This run uses the IHP SG13G2 PDK with a modified .lib file. The gates' delay, capacitance and power values were changed, so the results differ from those of the original IHP SG13G2. The other PDK files (.lef, .gds, wire RC) are unchanged.

==> src/rtl/imem_loader.sv <==
// imem_loader: boot-time programmer for the writable instruction memory.
// Takes a length-prefixed, XOR-checksummed byte stream, packs 16-bit words
// and writes them to consecutive word-aligned byte addresses. The CPU is
// held in reset from session start until a checksum-verified image is in.
module imem_loader #(
  parameter int MEM_SIZE = 1024
) (
  input  logic        clk,
  input  logic        reset,
  input  logic        start,
  input  logic        in_valid,
  input  logic [7:0]  in_data,
  output logic        in_ready,
  output logic        wr_en,
  output logic [15:0] wr_addr,
  output logic [15:0] wr_data,
  output logic        cpu_hold,
  output logic        done,
  output logic        error,
  output logic [15:0] word_count
);

  // Largest legal word count; one extra bit so the compare cannot wrap.
  localparam logic [16:0] MAX_WORDS = 17'(MEM_SIZE / 4);

  typedef enum logic [2:0] {
    S_IDLE,
    S_LEN_HI,
    S_LEN_LO,
    S_DATA_HI,
    S_DATA_LO,
    S_CHECK,
    S_DONE,
    S_ERROR
  } state_t;

  state_t      state_q;
  logic [15:0] len_q;
  logic [7:0]  hi_q;
  logic [15:0] idx_q;
  logic [7:0]  xor_q;
  logic        wr_en_q;
  logic [15:0] wr_addr_q;
  logic [15:0] wr_data_q;
  logic        cpu_hold_q;
  logic        done_q;
  logic        error_q;

  logic        fire;
  logic [15:0] len_d;
  logic [15:0] idx_d;
  logic [7:0]  xor_d;

  // Ready is a pure decode of the states that consume stream bytes.
  always_comb begin
    in_ready = 1'b0;
    case (state_q)
      S_LEN_HI, S_LEN_LO, S_DATA_HI, S_DATA_LO, S_CHECK: in_ready = 1'b1;
      default:                                           in_ready = 1'b0;
    endcase
  end

  assign fire  = in_valid && in_ready;
  assign len_d = {len_q[15:8], in_data};
  assign idx_d = idx_q + 16'd1;
  assign xor_d = xor_q ^ in_data;

  // Loader FSM; every output except in_ready is registered here.
  always_ff @(posedge clk) begin
    if (reset) begin
      state_q    <= S_IDLE;
      len_q      <= '0;
      hi_q       <= '0;
      idx_q      <= '0;
      xor_q      <= '0;
      wr_en_q    <= 1'b0;
      wr_addr_q  <= '0;
      wr_data_q  <= '0;
      cpu_hold_q <= 1'b0;
      done_q     <= 1'b0;
      error_q    <= 1'b0;
    end else begin
      wr_en_q <= 1'b0;
      case (state_q)
        S_IDLE, S_DONE, S_ERROR: begin
          if (start) begin
            state_q    <= S_LEN_HI;
            idx_q      <= '0;
            xor_q      <= '0;
            done_q     <= 1'b0;
            error_q    <= 1'b0;
            cpu_hold_q <= 1'b1;
          end
        end
        S_LEN_HI: begin
          if (fire) begin
            len_q[15:8] <= in_data;
            xor_q       <= xor_d;
            state_q     <= S_LEN_LO;
          end
        end
        S_LEN_LO: begin
          if (fire) begin
            len_q <= len_d;
            xor_q <= xor_d;
            if ({1'b0, len_d} > MAX_WORDS) begin
              state_q <= S_ERROR;
              error_q <= 1'b1;
            end else if (len_d == 16'd0) begin
              state_q <= S_CHECK;
            end else begin
              state_q <= S_DATA_HI;
            end
          end
        end
        S_DATA_HI: begin
          if (fire) begin
            hi_q    <= in_data;
            xor_q   <= xor_d;
            state_q <= S_DATA_LO;
          end
        end
        S_DATA_LO: begin
          if (fire) begin
            wr_data_q <= {hi_q, in_data};
            wr_addr_q <= {idx_q[13:0], 2'b00};
            wr_en_q   <= 1'b1;
            idx_q     <= idx_d;
            xor_q     <= xor_d;
            state_q   <= (idx_d == len_q) ? S_CHECK : S_DATA_HI;
          end
        end
        S_CHECK: begin
          if (fire) begin
            if (in_data == xor_q) begin
              state_q    <= S_DONE;
              done_q     <= 1'b1;
              cpu_hold_q <= 1'b0;
            end else begin
              state_q <= S_ERROR;
              error_q <= 1'b1;
            end
          end
        end
        default: state_q <= S_IDLE;
      endcase
    end
  end

  assign wr_en      = wr_en_q;
  assign wr_addr    = wr_addr_q;
  assign wr_data    = wr_data_q;
  assign cpu_hold   = cpu_hold_q;
  assign done       = done_q;
  assign error      = error_q;
  assign word_count = idx_q;

endmodule

==> config.mk <==
export PLATFORM = ihp-sg13g2
export DESIGN_NAME = imem_loader
export DESIGN_NICKNAME = d
export VERILOG_FILES = /design/src/rtl/imem_loader.sv
export SDC_FILE = /design/constraint.sdc
export NUM_CORES = 1
export LEC_CHECK = 0
export BUFFER_PORTS_ARGS = -buffer_cell sg13g2_buf_4
export CORE_MARGIN = 20
export CORE_UTILIZATION = 49
export CTS_CLUSTER_SIZE = 6
export DETAILED_ROUTE_END_ITERATION = 6
export LIB_FILES = /design/modified/sg13g2_stdcell_typ_1p20V_25C.lib
export PLACE_DENSITY_LB_ADDON = 0.05
export SKIP_CTS_REPAIR_TIMING = 1
export SYNTH_ARGS = -nofsm -noshare
export SYNTH_HDL_FRONTEND = slang
export SYNTH_SLANG_ARGS = --single-unit
==> constraint.sdc <==
create_clock -name clk -period 1.75 [get_ports clk]
set_clock_uncertainty 0.05 [all_clocks]
set_input_delay 0.0875 -clock clk [delete_from_list [all_inputs] [get_ports clk]]
set_output_delay 0.0875 -clock clk [all_outputs]
set_load 0.05 [all_outputs]
==> ihp-sg13g2_excerpts/config.mk <==
# Some lines of ihp-sg13g2/config.mk
# The design's config.mk overrides what is set with ?=.
export DONT_USE_CELLS += \
sg13g2_lgcp_1 \
sg13g2_sighold \
sg13g2_slgcp_1 \
sg13g2_dfrbp_2
export MIN_ROUTING_LAYER    ?= Metal2
export MAX_ROUTING_LAYER    ?= Metal5
==> ihp-sg13g2_excerpts/tech.lef <==
# Some lines of ihp-sg13g2/lef/sg13g2_tech.lef
LAYER Metal1
  TYPE ROUTING ;
  DIRECTION HORIZONTAL ;
  PITCH 0.42 ;
  WIDTH 0.16 ;
END Metal1
LAYER Metal2
  TYPE ROUTING ;
  DIRECTION VERTICAL ;
  PITCH 0.48 ;
  WIDTH 0.20 ;
END Metal2
LAYER Metal3
  TYPE ROUTING ;
  DIRECTION HORIZONTAL ;
  PITCH 0.42 ;
  WIDTH 0.20 ;
END Metal3
LAYER Metal4
  TYPE ROUTING ;
  DIRECTION VERTICAL ;
  PITCH 0.48 ;
  WIDTH 0.20 ;
END Metal4
LAYER Metal5
  TYPE ROUTING ;
  DIRECTION HORIZONTAL ;
  PITCH 0.42 ;
  WIDTH 0.20 ;
END Metal5
# Some lines of ihp-sg13g2/lef/sg13g2_stdcell.lef
SITE CoreSite
  CLASS CORE ;
  SIZE 0.48 BY 3.78 ;
END CoreSite
==> ihp-sg13g2_excerpts/setRC.tcl <==
# Some lines of ihp-sg13g2/setRC.tcl
# Resistance in kohm and capacitance in pF, per um of wire. Final timing uses extracted values instead.
set_layer_rc -layer Metal2 -resistance 2.53519E-03 -capacitance 1.69121E-04
set_layer_rc -layer Metal3 -resistance 1.54329E-03 -capacitance 1.82832E-04
set_layer_rc -layer Metal4 -resistance 6.31424E-04 -capacitance 1.66454E-04
set_layer_rc -layer Metal5 -resistance 6.84051E-04 -capacitance 8.57431E-05
set_wire_rc -signal -resistance 2.07259E-03 -capacitance 1.73072E-04
set_wire_rc -clock -resistance 2.48603E-03 -capacitance 1.44812E-04
==> ihp-sg13g2_excerpts/modified/cells.lib <==
/* Modified .lib (not the original IHP SG13G2 values) */
/* Excerpt of the modified library that the flow read. It holds, for a selection of cell families,
   the type with the most instances after synthesis of the first run. Some cells of the worst setup
   path after synthesis of the first run are included. Delay tables are given for some arcs of that
   path, cut to the rows and columns near its slews and loads. Of an arc's conditions, only those
   that set its delay on the path are kept. The other tables are samples, cut to their first index
   points. Everything else is left out. */
/* /design/modified/sg13g2_stdcell_typ_1p20V_25C.lib (modified) */
library (sg13g2_stdcell_typ_1p20V_25C) {
  delay_model : table_lookup;
  capacitive_load_unit (1,pf);
  leakage_power_unit : "1pW";
  time_unit : "1ns";
  voltage_unit : "1V";
  nom_voltage : 1.2;
  power_lut_template (POWER_7x7ds1) {
    variable_1 : input_transition_time;
    variable_2 : total_output_net_capacitance;
  }
  lu_table_template (TIMING_DELAY_7x7ds1) {
    variable_1 : input_net_transition;
    variable_2 : total_output_net_capacitance;
  }
  power_lut_template (passive_POWER_7x1ds1) {
    variable_1 : input_transition_time;
  }
  cell (sg13g2_a21oi_1) {
    area : 9.072;
    cell_leakage_power : 218.651;
    pin (Y) {
      direction : "output";
      function : "!((A1*A2)+B1)";
      internal_power () {
        related_pin : "B1";
        rise_power (POWER_7x7ds1) {
          index_1 ("0.0186, 0.0966");
          index_2 ("0.001, 0.0234, 0.039");
          values ( \
            "0.00286621, 0.00343808, 0.00338533", \
            "0.00279024, 0.00312001, 0.0031814" \
          );
        }
      }
    }
    pin (A1) {
      direction : "input";
      capacitance : 0.00358656;
    }
    pin (A2) {
      direction : "input";
      capacitance : 0.00362889;
    }
    pin (B1) {
      direction : "input";
      capacitance : 0.00342517;
    }
  }
  cell (sg13g2_a221oi_1) {
    area : 14.5152;
    pin (Y) {
      direction : "output";
      function : "!((A1*A2)+(B1*B2)+C1)";
      timing () {
        related_pin : "A2";
        timing_sense : negative_unate;
        timing_type : combinational;
        when : "(A1 * B1 * !B2 * !C1)";
        cell_rise (TIMING_DELAY_7x7ds1) {
          index_1 ("0.0186, 0.0966");
          index_2 ("0.001, 0.0234, 0.039");
          values ( \
            "0.175559, 0.471053, 0.674153", \
            "0.220354, 0.517708, 0.721115" \
          );
        }
      }
    }
    pin (A1) {
      direction : "input";
      capacitance : 0.00353019;
    }
    pin (A2) {
      direction : "input";
      capacitance : 0.00357294;
    }
    pin (B1) {
      direction : "input";
      capacitance : 0.00348019;
    }
    pin (B2) {
      direction : "input";
      capacitance : 0.0035945;
    }
    pin (C1) {
      direction : "input";
      capacitance : 0.00339852;
    }
  }
  cell (sg13g2_and2_1) {
    area : 9.072;
    cell_leakage_power : 312.375;
    pin (X) {
      direction : "output";
      function : "(A*B)";
    }
    pin (A) {
      direction : "input";
      capacitance : 0.00294937;
    }
    pin (B) {
      direction : "input";
      capacitance : 0.0029419;
    }
  }
  cell (sg13g2_and4_1) {
    area : 14.5152;
    pin (X) {
      direction : "output";
      function : "(A*B*C*D)";
      timing () {
        related_pin : "B";
        timing_sense : positive_unate;
        timing_type : combinational;
        cell_rise (TIMING_DELAY_7x7ds1) {
          index_1 ("0.0186, 0.0966, 0.174");
          index_2 ("0.001, 0.0234");
          values ( \
            "0.18372, 0.303548", \
            "0.226146, 0.346385", \
            "0.260006, 0.382349" \
          );
        }
      }
    }
    pin (A) {
      direction : "input";
      capacitance : 0.00274893;
    }
    pin (B) {
      direction : "input";
      capacitance : 0.00289512;
    }
    pin (C) {
      direction : "input";
      capacitance : 0.00288978;
    }
    pin (D) {
      direction : "input";
      capacitance : 0.00289901;
    }
  }
  cell (sg13g2_buf_1) {
    area : 7.2576;
    cell_leakage_power : 205.19;
    pin (X) {
      direction : "output";
      function : "A";
    }
    pin (A) {
      direction : "input";
      capacitance : 0.00233129;
    }
  }
  cell (sg13g2_buf_8) {
    area : 23.5872;
    pin (X) {
      direction : "output";
      function : "A";
      timing () {
        related_pin : "A";
        timing_sense : positive_unate;
        timing_type : combinational;
        cell_rise (TIMING_DELAY_7x7ds1) {
          index_1 ("0.174, 0.3294");
          index_2 ("0.001, 0.1872");
          values ( \
            "0.109997, 0.180658", \
            "0.143075, 0.217887" \
          );
        }
      }
    }
    pin (A) {
      direction : "input";
      capacitance : 0.00882275;
    }
  }
  cell (sg13g2_dfrbpq_1) {
    area : 48.9888;
    cell_leakage_power : 730.038;
    pin (Q) {
      direction : "output";
      function : "IQ";
      timing () {
        related_pin : "CLK";
        timing_sense : non_unate;
        timing_type : rising_edge;
        cell_rise (TIMING_DELAY_7x7ds1) {
          index_1 ("0.0186, 0.0966");
          index_2 ("0.0234, 0.039, 0.0648");
          values ( \
            "0.210478, 0.251628, 0.319905", \
            "0.246717, 0.287977, 0.355914" \
          );
        }
      }
    }
    pin (CLK) {
      direction : "input";
      capacitance : 0.00329592;
      internal_power () {
        rise_power (passive_POWER_7x1ds1) {
          index_1 ("0.0186, 0.0966");
          values ( \
            "0.0129248, 0.0124728" \
          );
        }
      }
    }
    pin (D) {
      direction : "input";
      capacitance : 0.00168935;
    }
    pin (RESET_B) {
      direction : "input";
      capacitance : 0.00605313;
    }
    ff (IQ,IQN) {
      clear : "RESET_B'";
      clocked_on : "CLK";
      next_state : "D";
    }
  }
  cell (sg13g2_inv_1) {
    area : 5.4432;
    cell_leakage_power : 131.677;
    pin (Y) {
      direction : "output";
      function : "!(A)";
      timing () {
        related_pin : "A";
        timing_sense : negative_unate;
        timing_type : combinational;
        cell_rise (TIMING_DELAY_7x7ds1) {
          index_1 ("0.0186, 0.0966");
          index_2 ("0.001, 0.0234");
          values ( \
            "0.0185082, 0.0764072", \
            "0.0358501, 0.114641" \
          );
        }
      }
    }
    pin (A) {
      direction : "input";
      capacitance : 0.00286745;
    }
  }
  cell (sg13g2_mux2_1) {
    area : 18.144;
    cell_leakage_power : 283.29;
    pin (X) {
      direction : "output";
      function : "(!S*A0)+(S*A1)";
      timing () {
        related_pin : "A0";
        timing_sense : positive_unate;
        timing_type : combinational;
        cell_rise (TIMING_DELAY_7x7ds1) {
          index_1 ("0.0186, 0.0966, 0.174");
          index_2 ("0.001, 0.0234");
          values ( \
            "0.0699862, 0.132546", \
            "0.101446, 0.1643", \
            "0.122854, 0.1865" \
          );
        }
      }
    }
    pin (A0) {
      direction : "input";
      capacitance : 0.00364252;
    }
    pin (A1) {
      direction : "input";
      capacitance : 0.00377884;
    }
    pin (S) {
      direction : "input";
      capacitance : 0.00661591;
    }
  }
  cell (sg13g2_nand2_1) {
    area : 7.2576;
    cell_leakage_power : 104.807;
    pin (Y) {
      direction : "output";
      function : "!(A*B)";
      internal_power () {
        related_pin : "B";
        rise_power (POWER_7x7ds1) {
          index_1 ("0.0186, 0.0966, 0.174");
          index_2 ("0.001, 0.0234, 0.039");
          values ( \
            "0.00168797, 0.00181564, 0.00179428", \
            "0.00155596, 0.00169785, 0.00170234", \
            "0.00165664, 0.00164448, 0.00167659" \
          );
        }
      }
    }
    pin (A) {
      direction : "input";
      capacitance : 0.0041846;
    }
    pin (B) {
      direction : "input";
      capacitance : 0.00431827;
    }
  }
  cell (sg13g2_nand3_1) {
    area : 9.072;
    pin (Y) {
      direction : "output";
      function : "!(A*B*C)";
      timing () {
        related_pin : "C";
        timing_sense : negative_unate;
        timing_type : combinational;
        cell_fall (TIMING_DELAY_7x7ds1) {
          index_1 ("0.0186, 0.0966, 0.174");
          index_2 ("0.001, 0.0234");
          values ( \
            "0.0640092, 0.215615", \
            "0.09284, 0.250615", \
            "0.111876, 0.280205" \
          );
        }
      }
    }
    pin (A) {
      direction : "input";
      capacitance : 0.00417567;
    }
    pin (B) {
      direction : "input";
      capacitance : 0.00436376;
    }
    pin (C) {
      direction : "input";
      capacitance : 0.0043198;
    }
  }
  cell (sg13g2_nor2_1) {
    area : 7.2576;
    cell_leakage_power : 163.359;
    pin (Y) {
      direction : "output";
      function : "!(A+B)";
      timing () {
        related_pin : "A";
        timing_sense : negative_unate;
        timing_type : combinational;
        cell_rise (TIMING_DELAY_7x7ds1) {
          index_1 ("0.0186, 0.0966");
          index_2 ("0.001, 0.0234");
          values ( \
            "0.0360752, 0.148709", \
            "0.0564251, 0.175474" \
          );
        }
      }
    }
    pin (A) {
      direction : "input";
      capacitance : 0.00310149;
    }
    pin (B) {
      direction : "input";
      capacitance : 0.00297744;
    }
  }
  cell (sg13g2_o21ai_1) {
    area : 9.072;
    cell_leakage_power : 174.763;
    pin (Y) {
      direction : "output";
      function : "!((A1+A2)*B1)";
      timing () {
        related_pin : "A1";
        timing_sense : negative_unate;
        timing_type : combinational;
        cell_rise (TIMING_DELAY_7x7ds1) {
          index_1 ("0.0186, 0.0966, 0.174");
          index_2 ("0.001, 0.0234, 0.039");
          values ( \
            "0.0668415, 0.223627, 0.330984", \
            "0.0953483, 0.256032, 0.363672", \
            "0.113884, 0.283765, 0.391799" \
          );
        }
      }
    }
    pin (A1) {
      direction : "input";
      capacitance : 0.00354013;
    }
    pin (A2) {
      direction : "input";
      capacitance : 0.00350763;
    }
    pin (B1) {
      direction : "input";
      capacitance : 0.00337011;
    }
  }
  cell (sg13g2_or4_1) {
    area : 14.5152;
    cell_leakage_power : 274.281;
    pin (X) {
      direction : "output";
      function : "(A+B+C+D)";
      timing () {
        related_pin : "A";
        timing_sense : positive_unate;
        timing_type : combinational;
        cell_fall (TIMING_DELAY_7x7ds1) {
          index_1 ("0.0966, 0.174");
          index_2 ("0.001, 0.0234");
          values ( \
            "0.335766, 0.47314", \
            "0.36561, 0.503974" \
          );
        }
      }
    }
    pin (A) {
      direction : "input";
      capacitance : 0.00251021;
    }
    pin (B) {
      direction : "input";
      capacitance : 0.00242224;
    }
    pin (C) {
      direction : "input";
      capacitance : 0.00239046;
    }
    pin (D) {
      direction : "input";
      capacitance : 0.00231082;
    }
  }
  cell (sg13g2_tiehi) {
    area : 7.2576;
    cell_leakage_power : 77.8086;
    pin (L_HI) {
      direction : "output";
      function : "1";
    }
  }
  cell (sg13g2_xnor2_1) {
    area : 14.5152;
    cell_leakage_power : 393.429;
    pin (Y) {
      direction : "output";
      function : "!(A^B)";
      timing () {
        related_pin : "A";
        timing_sense : non_unate;
        timing_type : combinational;
        cell_rise (TIMING_DELAY_7x7ds1) {
          index_1 ("0.0186, 0.0966");
          index_2 ("0.001, 0.0234, 0.039");
          values ( \
            "0.083226, 0.285215, 0.422811", \
            "0.125365, 0.334432, 0.472585" \
          );
        }
      }
    }
    pin (A) {
      direction : "input";
      capacitance : 0.00646506;
    }
    pin (B) {
      direction : "input";
      capacitance : 0.00585156;
    }
  }
}
# results with the modified .lib
**The excerpt's cells in the synthesized netlist of the first run**

Cells by type:

| library cell | count | area of all instances (um^2) |
|---|---|---|
| nand2_1 | 111 | 805.6 |
| dfrbpq_1 | 85 | 4,164.0 |
| a21oi_1 | 71 | 644.1 |
| buf_1 | 51 | 370.1 |
| nor2_1 | 40 | 290.3 |
| o21ai_1 | 29 | 263.1 |
| and2_1 | 16 | 145.2 |
| mux2_1 | 15 | 272.2 |
| nand3_1 | 12 | 108.9 |
| inv_1 | 10 | 54.4 |
| xnor2_1 | 9 | 130.6 |
| a221oi_1 | 7 | 101.6 |
| buf_8 | 6 | 141.5 |
| and4_1 | 3 | 43.5 |
| or4_1 | 3 | 43.5 |
| tiehi | 1 | 7.3 |
| other types (16) | 100 | 1,091.9 |
| all cells | 569 | 8,677.9 |

**Cell delays on the worst setup path before layout of the first run**

OpenSTA, ideal clock, no wires.

- Path kind: register to register
- Launch clock arrival: 0.0000 ns

Arcs:

| library cell | pins | transitions | input transition (ns) | fanout | load capacitance (pF) | arc delay (ns) |
|---|---|---|---|---|---|---|
| dfrbpq_1 | CLK to Q | rise to rise | 0.0000 | 2 | 0.0590 | 0.2959 |
| buf_8 | A to X | rise to rise | 0.2334 | 7 | 0.0299 | 0.1338 |
| nand3_1 | C to Y | rise to fall | 0.0354 | 4 | 0.0121 | 0.1458 |
| or4_1 | A to X | fall to fall | 0.1385 | 2 | 0.0071 | 0.3894 |
| a221oi_1 | A2 to Y | fall to rise | 0.0875 | 1 | 0.0027 | 0.2381 |
| and4_1 | A to X | rise to rise | 0.1592 | 1 | 0.0029 | 0.2462 |
| and4_1 | B to X | rise to rise | 0.0594 | 2 | 0.0069 | 0.2375 |
| a21o_1 | A1 to X | rise to rise | 0.0779 | 1 | 0.0017 | 0.1631 |

- Arrival time: 1.8499 ns
- Data required time: 1.5851 ns
- Slack: -0.2649 ns

# results with the modified .lib
==> results.yml, run 1 <==
status:
  outcome: "finished with violations"
  violations: "max-fanout violations, negative setup slack"
cts:
  cts_root_buf: "buf_4"
  worstSkewPairLatency_ns: 0.32
  clock_path_buffers: 2
  cts_sinks: 85
  cts_tree: "done"
  cts_buffers: 17
  htreeDepth: 4
  clk_pin_slew_ns: 0.03
power_and_ir_drop:
  pwr-share-clk_pct: 27.7
  p_switching_uw: 1270
  seqPwrFrac_pct: 55.6
  intPower_uw: 4760
  switching_share_pct: 21.1
  p_per_area_nw_per_um2: 547
  p_leak_uw: 0.626
  pwr-share-comb_pct: 16.7
  ir_worst_vdd_uv: 15000
final_layout:
  final_util_pct: 64.8
  num_antenna_cells: 0
  design_area_sq_um: 11000
  drive_gt1_share_pct: 14.5
  fin_nets: 783
  area_delta_synth_final_pct: 27.1
placement:
  dp_slack_ns: -0.0698
  place_congestion: 0.542
  hpwl_mm: 14.0
  port_buffers: 62
  dpl-instance-area_sq_um: 10300
timing:
  finalHoldViolCount: 0
  fin_setup_tns_ns: -0.292
  relSlewSlack_pct: 85.9
  fanout_violations: 1
  finalWorstSetupSlack_ns: -0.149
  setup_violations: 2
  finalMaxSlewViolations: 0
  rsz0062_at_grt: "true"
  min_period_ns: 1.90
  worstMarginPinSlew_ns: 0.354
  timing.final.crit_share_pct: 109
  fmax_mhz: 527
floorplanning:
  dieArea_sq_um: 30000
  start_util_pct: 51.0
  core-area_sq_um: 17000
  die_w_um: 173
  io_pins: 65
  chipHeight_um: 173
  nWellTaps: 0
  row_count: 34
critical_path:
  rr_worst_depth: 6
  required_ns: 1.87
  end_kind: "flop"
  worstPathArrival_ns: 2.02
  timing.rr.start: "word_count[0]$_SDFFE_PP0P_"
  path_max_fanout: 4
  worstSetupPathType: "flop to flop"
  reg2reg_slack_ns: -0.15
  reg2reg_to: "state_q[1]$_SDFFE_PP0P_"
  crit_path_start_kind: "flop"
logic_synthesis:
  yosysMostFrequentCell: "nand2_1"
  seq_area_frac_synth_pct: 48.0
  syn_avg_cell_area_sq_um: 15.3
  ys_top_cells_by_area: "dfrbpq_1, nand2_1, a21oi_1"
  synth.largest_area_cell: "dfrbpq_1"
  syn_area_sq_um: 8680
  synthTopCellsByCount: "nand2_1, dfrbpq_1, a21oi_1"
  yosys_warnings: 1
  yosys.area.top_type_share_pct: 48.0
  ys_ff_latch: 85
  synth_cell_type_count: 32
  ys.flop_type: "dfrbpq_1"
  synth_cells: 569
route:
  wire_per_inst_um: 23.5
  first_pass_iters: 4
  routed_wl_mm: 18.3
  drt-metal2-wl_mm: 9.31
  drc: 0
  drt_iter0_markers: 197
  routed_via_density: 5.67
  detail-route-antenna-nets: 0
  metal3_length_mm: 8.08
  vias: 4424
  metal4RoutedLength_um: 913
hold_path:
  hp-start: "in_data[0]"
  hold_end: "len_q[8]$_SDFFE_PP0P_"
  whs_path_depth: 3
  hp-class: "primary input to flop"
global_routing:
  grt_antenna_before_repair: 0
  grt_pass1_wl_mm: 28.5
  overflow: 0
  grt_usage_pct: 8.24
  first_global_vias: 4403
  grt_max_degree: 17
job:
  cap_violations: 0
==> state kept, by name, summed over array words and instances (netlist names) <==
register / cells
error: 1
xor_q: 8
hi_q: 8
wr_data: 16
done: 1
word_count: 16
cpu_hold: 1
wr_en: 1
len_q: 16
state_q: 3
wr_addr: 14
==> per-stage QoR <==
step                      hold slack, ns  power, uW  std cells
after floorplan                    0.212       4100        654
final                             0.0521       6030        780
after global routing              0.0368       6250        780
after global placement             0.201       4350        736
after CTS                         -0.135       6040        764
after detailed placement           0.205       4370        736
==> routing by layer <==
| metal | part of all wire, % | global-route usage (%) |
|---|---|---|
| Metal2 | 51 | 20.2 |
| Metal3 | 44 | 13.2 |
| Metal4 | 5.0 | 0.419 |
| Metal5 | 0 | 0 |
==> placed cells by master, fill, tap and decap left out, types with 10 or more instances in the layout <==
master	Yosys	routed
buf_1	51	79
nor2b_1	18	18
nand2b_1	10	10
tiehi	1	85
dfrbpq_1	85	75
nand3_1	12	12
mux2_1	15	15
buf_8	6	16
and2_1	16	16
a22oi_1	10	10
inv_1	10	10
o21ai_1	29	29
nand2_1	111	111
dfrbpq_2	0	10
a21oi_1	71	71
buf_4	1	75
nor2_1	40	40
==> worst max-delay path by stage <==
stage	from	endpoint	slack [ns]	cells after the start
after floorplan	word_count[0]$_SDFFE_PP0P_	state_q[2]$_SDFFE_PP0P_	-0.1	7
after global placement	word_count[7]$_SDFFE_PP0P_	state_q[2]$_SDFFE_PP0P_	-0.05	6
after detailed placement	word_count[7]$_SDFFE_PP0P_	state_q[1]$_SDFFE_PP0P_	-0.07	6
after CTS	word_count[7]$_SDFFE_PP0P_	state_q[1]$_SDFFE_PP0P_	-0.12	9
after global routing	word_count[0]$_SDFFE_PP0P_	state_q[2]$_SDFFE_PP0P_	-0.27	6
final	word_count[0]$_SDFFE_PP0P_	state_q[1]$_SDFFE_PP0P_	-0.15	6
==> kinds of logic after synthesis <==
| kind of cell | Yosys count | share of synthesized area (%) |
|---|---|---|
| other cells | 2 | 0.167 |
| mux | 15 | 3.14 |
| compound gates | 122 | 13.6 |
| flops | 85 | 48.0 |
| simple gates | 256 | 25.1 |
| xor+xnor | 18 | 3.01 |
| buf+inv | 71 | 7.00 |
==> area by class of cell <==
type | count | area (sq um)
inverter | 10 | 54.4
clock buffer | 28 | 552
sequential | 85 | 4180
fill | 887 | 5990
multi-input combinational | 411 | 3910
timing repair buffer | 159 | 1700
tie | 87 | 631
==> power groups by stage <==
| stage | Sequential (uW) | Combinational, uW | Clock, uW |
|---|---|---|---|
| floorplan | 3390 | 715 | 0 |
| CTS | 3350 | 982 | 1710 |
| detailed placement | 3390 | 980 | 0 |
| global route | 3360 | 1100 | 1780 |
| finish | 3350 | 1010 | 1670 |
| global placement | 3380 | 967 | 0 |
==> critical path: stages, from the launching register on <==
cell and delay [ns]:
dfrbpq_2 0.19, nand3_1 0.14, or4_1 0.38, a221oi_1 0.27, and4_1 0.29, and4_1 0.28, a221oi_1 0.16
No activity file was read; power rests on OpenSTA's default activity.
==> run 2: changes to the inputs <==
--- a/config.mk
+++ b/config.mk
@@ -16,3 +16,4 @@
 export SYNTH_ARGS = -nofsm -noshare
 export SYNTH_HDL_FRONTEND = slang
 export SYNTH_SLANG_ARGS = --single-unit
+export TNS_END_PERCENT = 30
# results with the modified .lib
==> results.yml, run 2 (same netlist as run 1, synthesis figures left out) <==
floorplanning:
  row_count: 34
  die_w_um: 173
  dieArea_sq_um: 30000
  nWellTaps: 0
  core-area_sq_um: 17000
  io_pins: 65
  chipHeight_um: 173
  start_util_pct: 51.0
global_routing:
  grt_usage_pct: 8.27
  overflow: 0
  first_global_vias: 4380
  grt_max_degree: 17
  grt_antenna_before_repair: 0
  grt_pass1_wl_mm: 28.8
route:
  drt_iter0_markers: 204
  wire_per_inst_um: 23.4
  routed_via_density: 5.64
  detail-route-antenna-nets: 0
  metal3_length_mm: 7.92
  routed_wl_mm: 18.1
  drt-metal2-wl_mm: 9.48
  drc: 0
  vias: 4356
  metal4RoutedLength_um: 679
  first_pass_iters: 4
cts:
  cts_sinks: 85
  htreeDepth: 4
  worstSkewPairLatency_ns: 0.32
  clk_pin_slew_ns: 0.03
  cts_tree: "done"
  cts_root_buf: "buf_4"
  cts_buffers: 17
  clock_path_buffers: 2
final_layout:
  drive_gt1_share_pct: 14.8
  final_cell_mix: "nand2_1, tiehi, buf_4"
  multi_input_area_sq_um: 3900
  fill_cells: 869
  final_common_cell: "nand2_1"
  ff_latch_area_sq_um: 4180
  fin_nets: 771
  area_delta_synth_final_pct: 26.7
  num_antenna_cells: 0
critical_path:
  worstPathArrival_ns: 1.97
  cp_slowest_cell: "or4_1"
  crit_path_frequent_cell: "and4_1"
  path_buf_inv: 0
  cpPeakStageDelay_ns: 0.37
  end_kind: "flop"
  crit_family: "simple AND/OR/NAND/NOR gates"
  worstSetupPathType: "flop to flop"
  path_max_fanout: 5
  crit_chain: "nand3_1 -> or4_1 -> a221oi_1 -> and4_1 -> and4_1 -> a21o_1"
  crit_path_start_kind: "flop"
  required_ns: 1.90
power_and_ir_drop:
  total_power_uw: 6090
  ir_worst_vdd_uv: 23500
  p_per_area_nw_per_um2: 554
  p_leak_uw: 0.640
timing:
  relSlewSlack_pct: 86.2
  finalMaxSlewViolations: 0
  timing.final.crit_share_pct: 104
  setup_violations: 2
  holdWs_ns: 0.0309
  fmax_mhz: 549
  finalHoldViolCount: 0
  min_period_ns: 1.82
  finalWorstSetupSlack_ns: -0.0708
  rsz0062_at_grt: "true"
  fanout_violations: 1
  worstMarginPinSlew_ns: 0.346
job:
  cap_violations: 0
status:
  outcome: "finished with violations"
  violations: "max-fanout violations, negative setup slack"
placement:
  place_congestion: 0.537
  hpwl_mm: 14.0
  port_buffers: 62
hold_path:
  hp-class: "primary input to flop"
-- run 2: changes by cell type in the layout (fill, tap and decap cells not counted) --
cell           delta
nor4_1            +1
dlygate4sd3_1     -1
buf_2             -2
buf_4             +1
buf_1             -8
and2_2            +1
and2_1            -1
nor4_2            -1
buf_8             +2
-- run 2: path summary, 6_finish.rpt --
| path | from | slack, ns | cells past startpoint | end |
|---|---|---|---|---|
| setup / recovery | word_count[0]$_SDFFE_PP0P_ | -0.07 | 6 | state_q[2]$_SDFFE_PP0P_ |
| hold / removal | reset | 0.03 | 4 | state_q[0]$_SDFFE_PP0P_ |
| setup reg to reg | word_count[0]$_SDFFE_PP0P_ | -0.07 | 6 | state_q[2]$_SDFFE_PP0P_ |
| hold reg to reg | wr_addr[3]$_SDFFE_PP0P_ | 0.28 | 2 | wr_addr[3]$_SDFFE_PP0P_ |
-- run 2: report_power, final --
part	switching [uW]	total (uW)	internal (uW)
Clock	596	1710	1120
Sequential	74.4	3340	3270
Combinational	619	1030	412
Total	1290	6090	4800
-- run 2: through the flow --
stage | instances | utilization, % | area [sq um] | setup slack, ns | setup TNS, ns
after floorplan | 654 | - | 9320 | -0.0995 | -0.174
after global placement | 731 | 60.3 | 10300 | -0.0525 | -0.0759
after detailed placement | 731 | 60.3 | 10300 | -0.0579 | -0.0999
after CTS | 763 | 63.7 | 10900 | -0.0800 | -0.140
after global routing | 772 | 64.6 | 11000 | -0.176 | -0.342
final | 772 | 64.6 | 11000 | -0.0708 | -0.107
-- run 2: tightest hold or removal path, cell delays in order --
cell and delay [ns]:
buf_4 0.07, inv_1 0.10, o21ai_1 0.07, nor2_1 0.04
-- run 2: area by class of cell --
class	instances	share of cell area, %
Inverter	10	0.495
Multi-Input combinational cell	411	35.5
Tie cell	87	5.74
Clock buffer	32	5.28
Sequential cell	85	38.0
Timing Repair Buffer	147	14.9
-- run 2: routing by layer --
layer,share of wire [%],global-route usage [%],vias to the layer above
Metal1,-,-,2288
Metal2,52,20.8,1937
Metal3,44,13.0,123
Metal4,3.8,0.210,8
Metal5,0.066,0,-
